### src/rtl/wishbone_lsu_master_pkg.sv
`default_nettype none
// ============================================================================
// Module : wishbone_lsu_master_pkg
// Brief  : FSM state encoding and RV32I load/store funct3 codes.
// Rev    : 1.0  initial release
// ============================================================================
package wishbone_lsu_master_pkg;

    typedef enum logic [1:0] {
        ST_IDLE = 2'd0,
        ST_BUS  = 2'd1,
        ST_RESP = 2'd2
    } state_t;

    localparam logic [2:0] c_LB  = 3'b000;
    localparam logic [2:0] c_LH  = 3'b001;
    localparam logic [2:0] c_LW  = 3'b010;
    localparam logic [2:0] c_LBU = 3'b100;
    localparam logic [2:0] c_LHU = 3'b101;
    localparam logic [2:0] c_SB  = 3'b000;
    localparam logic [2:0] c_SH  = 3'b001;
    localparam logic [2:0] c_SW  = 3'b010;

endpackage
`default_nettype wire

### src/rtl/wb_lane_align.sv
`default_nettype none
// ============================================================================
// Module : wb_lane_align
// Brief  : Byte-lane selects, store replication, load extraction/extension
//          and legality check for one load/store access.
// Rev    : 1.0  initial release
// ============================================================================
module wb_lane_align
    import wishbone_lsu_master_pkg::*;
#(
    parameter int DATA_WIDTH = 32
) (
    input  logic [2:0]            i_funct3,
    input  logic                  i_we,
    input  logic [1:0]            i_addr_lo,
    input  logic [DATA_WIDTH-1:0] i_wdata,
    input  logic [DATA_WIDTH-1:0] i_rdata,
    output logic [3:0]            o_sel,
    output logic [DATA_WIDTH-1:0] o_wdata,
    output logic [DATA_WIDTH-1:0] o_rdata,
    output logic                  o_bad
);

    logic [DATA_WIDTH-1:0] w_rsh_b;
    logic [DATA_WIDTH-1:0] w_rsh_h;
    logic                  w_illegal;
    logic                  w_misaligned;

    assign w_rsh_b = i_rdata >> {i_addr_lo, 3'b000};
    assign w_rsh_h = i_rdata >> {i_addr_lo[1], 4'b0000};

    always_comb begin
        if (i_we) begin
            w_illegal = !(i_funct3 == c_SB || i_funct3 == c_SH || i_funct3 == c_SW);
        end else begin
            w_illegal = !(i_funct3 == c_LB || i_funct3 == c_LH || i_funct3 == c_LW ||
                          i_funct3 == c_LBU || i_funct3 == c_LHU);
        end
    end

    assign w_misaligned = ((i_funct3[1:0] == 2'b01) && i_addr_lo[0]) ||
                          ((i_funct3[1:0] == 2'b10) && (i_addr_lo != 2'b00));
    assign o_bad        = w_illegal || w_misaligned;

    // funct3[2] set means zero-extend (LBU/LHU); clear means sign-extend.
    always_comb begin
        o_sel   = 4'b1111;
        o_wdata = i_wdata;
        o_rdata = i_rdata;
        case (i_funct3[1:0])
            2'b00: begin
                o_sel   = 4'b0001 << i_addr_lo;
                o_wdata = {(DATA_WIDTH/8){i_wdata[7:0]}};
                o_rdata = {{(DATA_WIDTH-8){~i_funct3[2] & w_rsh_b[7]}}, w_rsh_b[7:0]};
            end
            2'b01: begin
                o_sel   = 4'b0011 << {i_addr_lo[1], 1'b0};
                o_wdata = {(DATA_WIDTH/16){i_wdata[15:0]}};
                o_rdata = {{(DATA_WIDTH-16){~i_funct3[2] & w_rsh_h[15]}}, w_rsh_h[15:0]};
            end
            default: begin
                o_sel   = 4'b1111;
                o_wdata = i_wdata;
                o_rdata = i_rdata;
            end
        endcase
    end

endmodule
`default_nettype wire

### src/rtl/wishbone_lsu_master.sv
`default_nettype none
// ============================================================================
// Module : wishbone_lsu_master
// Brief  : Single-outstanding RV32I load/store unit driving a Wishbone master
//          port, with alignment checking and an ACK timeout.
// Rev    : 1.0  initial release
// ============================================================================
module wishbone_lsu_master
    import wishbone_lsu_master_pkg::*;
#(
    parameter int DATA_WIDTH = 32,
    parameter int ADDR_WIDTH = 32,
    parameter int TIMEOUT    = 256
) (
    input  logic                  i_CLK,
    input  logic                  i_RST,
    input  logic                  i_REQ,
    input  logic                  i_WE,
    input  logic [2:0]            i_FUNCT3,
    input  logic [ADDR_WIDTH-1:0] i_ADDR,
    input  logic [DATA_WIDTH-1:0] i_WDATA,
    output logic                  o_BUSY,
    output logic                  o_DONE,
    output logic [DATA_WIDTH-1:0] o_RDATA,
    output logic                  o_ERR,
    output logic [ADDR_WIDTH-1:0] o_ADDR,
    output logic [DATA_WIDTH-1:0] o_DATA,
    input  logic [DATA_WIDTH-1:0] i_DATA,
    output logic                  o_WE,
    output logic [3:0]            o_SEL,
    output logic                  o_STB,
    output logic                  o_CYC,
    input  logic                  i_ACK
);

    localparam int c_CNT_W = $clog2(TIMEOUT + 1);

    state_t               r_state;
    logic [c_CNT_W-1:0]   r_cnt;
    logic [2:0]           r_funct3;
    logic [1:0]           r_addr_lo;
    logic                 r_we;

    logic [2:0]           w_funct3;
    logic [1:0]           w_addr_lo;
    logic                 w_we;
    logic [3:0]           w_sel;
    logic [DATA_WIDTH-1:0] w_wdata;
    logic [DATA_WIDTH-1:0] w_rdata;
    logic                 w_bad;

    // Decode the live request in IDLE, the latched one while on the bus.
    assign w_funct3  = (r_state == ST_IDLE) ? i_FUNCT3    : r_funct3;
    assign w_addr_lo = (r_state == ST_IDLE) ? i_ADDR[1:0] : r_addr_lo;
    assign w_we      = (r_state == ST_IDLE) ? i_WE        : r_we;

    wb_lane_align #(
        .DATA_WIDTH (DATA_WIDTH)
    ) u_lane (
        .i_funct3  (w_funct3),
        .i_we      (w_we),
        .i_addr_lo (w_addr_lo),
        .i_wdata   (i_WDATA),
        .i_rdata   (i_DATA),
        .o_sel     (w_sel),
        .o_wdata   (w_wdata),
        .o_rdata   (w_rdata),
        .o_bad     (w_bad)
    );

    always_ff @(posedge i_CLK or negedge i_RST) begin
        if (!i_RST) begin
            r_state   <= ST_IDLE;
            r_cnt     <= '0;
            r_funct3  <= 3'b000;
            r_addr_lo <= 2'b00;
            r_we      <= 1'b0;
            o_BUSY    <= 1'b0;
            o_DONE    <= 1'b0;
            o_RDATA   <= '0;
            o_ERR     <= 1'b0;
            o_ADDR    <= '0;
            o_DATA    <= '0;
            o_WE      <= 1'b0;
            o_SEL     <= 4'b0000;
            o_STB     <= 1'b0;
            o_CYC     <= 1'b0;
        end else begin
            o_DONE <= 1'b0;
            case (r_state)
                ST_IDLE: begin
                    if (i_REQ) begin
                        r_funct3  <= i_FUNCT3;
                        r_addr_lo <= i_ADDR[1:0];
                        r_we      <= i_WE;
                        r_cnt     <= '0;
                        o_BUSY    <= 1'b1;
                        if (w_bad) begin
                            r_state <= ST_RESP;
                            o_DONE  <= 1'b1;
                            o_ERR   <= 1'b1;
                            o_RDATA <= '0;
                        end else begin
                            r_state <= ST_BUS;
                            o_CYC   <= 1'b1;
                            o_STB   <= 1'b1;
                            o_WE    <= i_WE;
                            o_SEL   <= w_sel;
                            o_DATA  <= w_wdata;
                            o_ADDR  <= {i_ADDR[ADDR_WIDTH-1:2], 2'b00};
                        end
                    end
                end
                ST_BUS: begin
                    // ACK is tested first so it wins over a coincident timeout.
                    if (i_ACK) begin
                        r_state <= ST_RESP;
                        o_CYC   <= 1'b0;
                        o_STB   <= 1'b0;
                        o_WE    <= 1'b0;
                        o_DONE  <= 1'b1;
                        o_ERR   <= 1'b0;
                        o_RDATA <= r_we ? '0 : w_rdata;
                    end else if (r_cnt == c_CNT_W'(TIMEOUT - 1)) begin
                        r_state <= ST_RESP;
                        o_CYC   <= 1'b0;
                        o_STB   <= 1'b0;
                        o_WE    <= 1'b0;
                        o_DONE  <= 1'b1;
                        o_ERR   <= 1'b1;
                        o_RDATA <= '0;
                    end else begin
                        r_cnt <= r_cnt + 1'b1;
                    end
                end
                ST_RESP: begin
                    r_state <= ST_IDLE;
                    o_BUSY  <= 1'b0;
                end
                default: begin
                    r_state <= ST_IDLE;
                    o_BUSY  <= 1'b0;
                    o_CYC   <= 1'b0;
                    o_STB   <= 1'b0;
                end
            endcase
        end
    end

endmodule
`default_nettype wire

### config.mk
export PLATFORM = asap7
export DESIGN_NAME = wishbone_lsu_master
export DESIGN_NICKNAME = d
export VERILOG_FILES = /design/src/rtl/wishbone_lsu_master_pkg.sv /design/src/rtl/wb_lane_align.sv /design/src/rtl/wishbone_lsu_master.sv
export SDC_FILE = /design/constraint.sdc
export NUM_CORES = 1
export LEC_CHECK = 0
export BUFFER_PORTS_ARGS = -buffer_cell BUFx2_ASAP7_75t_R
export CORE_MARGIN = 1
export CORE_UTILIZATION = 49
export CORNER = BC
export DETAILED_ROUTE_END_ITERATION = 7
export PLACE_DENSITY_LB_ADDON = 0.1
export RECOVER_POWER = 50
export SKIP_CTS_REPAIR_TIMING = 1
export SYNTH_ARGS = -nofsm -noshare
export SYNTH_HDL_FRONTEND = slang
export SYNTH_SLANG_ARGS = --single-unit
### constraint.sdc
# times in ps, capacitances in fF
create_clock -name i_CLK -period 206 [get_ports i_CLK]
set_clock_uncertainty 5 [all_clocks]
set_input_delay 30.9 -clock i_CLK [delete_from_list [all_inputs] [get_ports i_CLK]]
set_output_delay 30.9 -clock i_CLK [all_outputs]
set_load 2 [all_outputs]
==> results_dict.tcl <==
set metrics [dict create \
    outcome "finished, violations left" \
    violations "setup timing" \
    grt_pass1_vias 7308 \
    fp.dieArea_um2 258 \
    postLayoutCoreUtil_pct 74.0 \
    grt_max_degree 42 \
    vias 8664 \
    routed_wl_um 2570 \
    ff_latch_area_um2 45.5 \
    min_path_type "in -> reg" \
    start_util_pct 50.2 \
    worst-path-buf-inv 2 \
    grt_use_total_pct 10.9 \
    synthToLayoutAreaGrowth_pct 47.3 \
    required_ps 248 \
    final_cell_area_um2 143 \
    cts_buffer_depth 2 \
    r2r_cells 8 \
    placeableCoreArea_um2 193 \
    nFillCells 997 \
    dpl_cell_area_um2 126 \
    ff2ff_setup_slack_ps -34 \
    crit_type "reg -> reg" \
    yosysMostFrequentCell "DFFASRHQNx1" \
    static-leakage-power_nw 82.5 \
    synthDistinctLibCells 38 \
    antenna_left 0 \
    async_reset_ff_share_pct 100 \
    path_clk_slew_ps 12 \
    syn_area_per_cell_um2 0.137 \
    die_h_um 16.1 \
    drcViolationCount 0 \
    synth_seq_area_share_pct 46.9 \
    crit_fanout 16 \
    diodes 0 \
    synthTopCellsByCount "120 x DFFASRHQNx1, 115 x INVx1, 79 x OA21x2" \
    p_total_mw 6.23 \
    hold_depth 4 \
    min_period_over_period_pct 116 \
    num_io_pins 210 \
    critPathMaxStageDelay_ps 49 \
    clock_latency_ps 62 \
    crit_slowest_cell "DFFASRHQNx1" \
    netlist_area_um2 97.1 \
    yosysTopAreaCellShare_pct 46.9 \
    timing.fmax_ghz 4.17 \
    powerDensity_nw_per_um2 43500 \
    hold_viol 0 \
    cp_cell_sequence "BUFx3 > AOI211x1 > OR4x1 > AO31x2 > OR2x6 > BUFx12f > NAND2x1 > OA21x2" \
    ys_top_cells_by_area "DFFASRHQNx1 47%, OA21x2 8.3%, NAND2x1 6.8%, AND2x2 5.6%, INVx1 5.2%" \
    gp_congestion 0.593 \
    cts_root_buffer "BUFx4" \
    multi_input_comb_area_um2 42.9 \
    worstPathArrival_ps 282 \
    final_nets 1349 \
    fp.dieW_um 16.1 \
    synthFlopType "DFFASRHQNx1" \
    setup_violations 107 \
    rsz0062_at_grt "true" \
    h-tree-depth 4 \
    max-slew-margin-rel_pct 73.4 \
    start_kind "flop" \
    dpl.hpwl_um 1810 \
    numCtsBuffers 17 \
    fin_cells 1360 \
    ys_ff_latch 120 \
    drv_slew 0 \
    drt-initial-drc-count 164 \
    drive_gt1_share_pct 51.9 \
    drv_cap 0 \
    cp.depth 8 \
    grt_pass1_wl_um 3660 \
    cp_top_family "simple AND/OR/NAND/NOR gates" \
    vias_per_cell 6.37 \
    fin_tns_setup_ps -3185 \
    avgRoutedWirePerCell_um 1.89 \
    rows 51 \
    cts_tree "done" \
    crit_path_end_kind "flop" \
    vdd_drop_max_mv 11.1 \
    fin_crit_ps 240 \
    place_inst 1188 \
    port_buffers 207 \
    worst_slew_pin_slew_ps 85.1 \
    syn_inst 711 \
    cts.sinks 120 \
    drtPass1Iterations 4 \
    yosysWarnings 1 \
    yosys.area.top_type "DFFASRHQNx1" \
    postLayoutSetupSlackWorst_ps -34.0 \
    grt_overflow 0 \
]
[placed cells by master (no fill, tap or decap), types with 8 or more instances in the layout]
cell type,Yosys,routed
NAND2x1,75,75
INVx1,115,114
OR3x1,26,23
BUFx10,0,16
DFFASRHQNx1,120,120
OAI21x1,8,8
NOR2x1,8,8
AND2x2,62,60
BUFx2,28,346
BUFx3,7,70
AO22x1,15,15
BUFx6f,7,12
AO32x1,17,17
OR2x2,21,20
OA21x2,79,79
AO221x1,17,17
AO21x1,50,49
AND3x1,23,23
TIEHIx1,1,120
[report_power, final]
part	internal, mW	switching (mW)
combinational	1.92	1.61
clock	0.662	0.414
sequential	1.38	0.245
total	3.96	2.27
[layer usage]
metal,wire length [um],vias to the layer above,GRT usage [%],share of wire (%)
M1,-,3288,-,-
M2,899,4560,26.2,35
M3,1220,674,20.3,48
M4,303,142,2.95,12
M5,144,0,4.64,5.6
M6,0,0,0,0
M7,0,-,0,0
[cell type report]
class | instances | share of cell area, %
clock buffers | 23 | 3.25
clock inverters | 9 | 0.908
inverters | 115 | 3.54
multi-input cells | 430 | 30.0
flip-flops and latches | 120 | 31.8
well taps | 102 | 2.08
tie cells | 122 | 3.73
repair buffers | 439 | 24.7
[sequential cells by signal, indices dropped and copies added, names as in the netlist, 2 cells and up]
signal / flops
o_DATA: 32
o_RDATA: 32
o_ADDR: 30
r_cnt: 9
o_SEL: 4
r_funct3: 3
r_addr_lo: 2
r_state: 2
[final timing paths]
check / to / start
max: o_ADDR[14] / r_state[1]
min: o_RDATA[5] / i_DATA[5]
max reg2reg: o_ADDR[14] / r_state[1]
min reg2reg: o_ERR / o_ERR
max in group asynchronous: o_RDATA[10] / i_RST
min in group asynchronous: o_WE / i_RST
[worst register-to-register path, stage delays in order, from the launching register on]
cell	delay (ps)
DFFASRHQNx1	49
BUFx3	22
AOI211x1	16
OR4x1	30
AO31x2	18
OR2x6	27
BUFx12f	30
NAND2x1	11
OA21x2	17
[kinds of logic after synthesis]
group / Yosys count / synth area share (%)
AOI/OAI and AO/OA: 199 / 22.2
other: 2 / 0.0901
and+or+nand+nor: 230 / 21.3
xor gates and xnor gates: 1 / 0.165
buffers and inverters: 159 / 9.36
DFF: 120 / 46.9
[metrics by stage]
stage,hold WS [ps],worst slack (ps)
3_3_place_gp,35.7,-30.0
6_report,1.74,-34.0
3_5_place_dp,35.6,-34.0
5_1_grt,-0.345,-38.3
2_1_floorplan,9.00,-25.1
4_1_cts,-29.6,-37.8
Note: power is estimated with default switching activity, not from simulation.
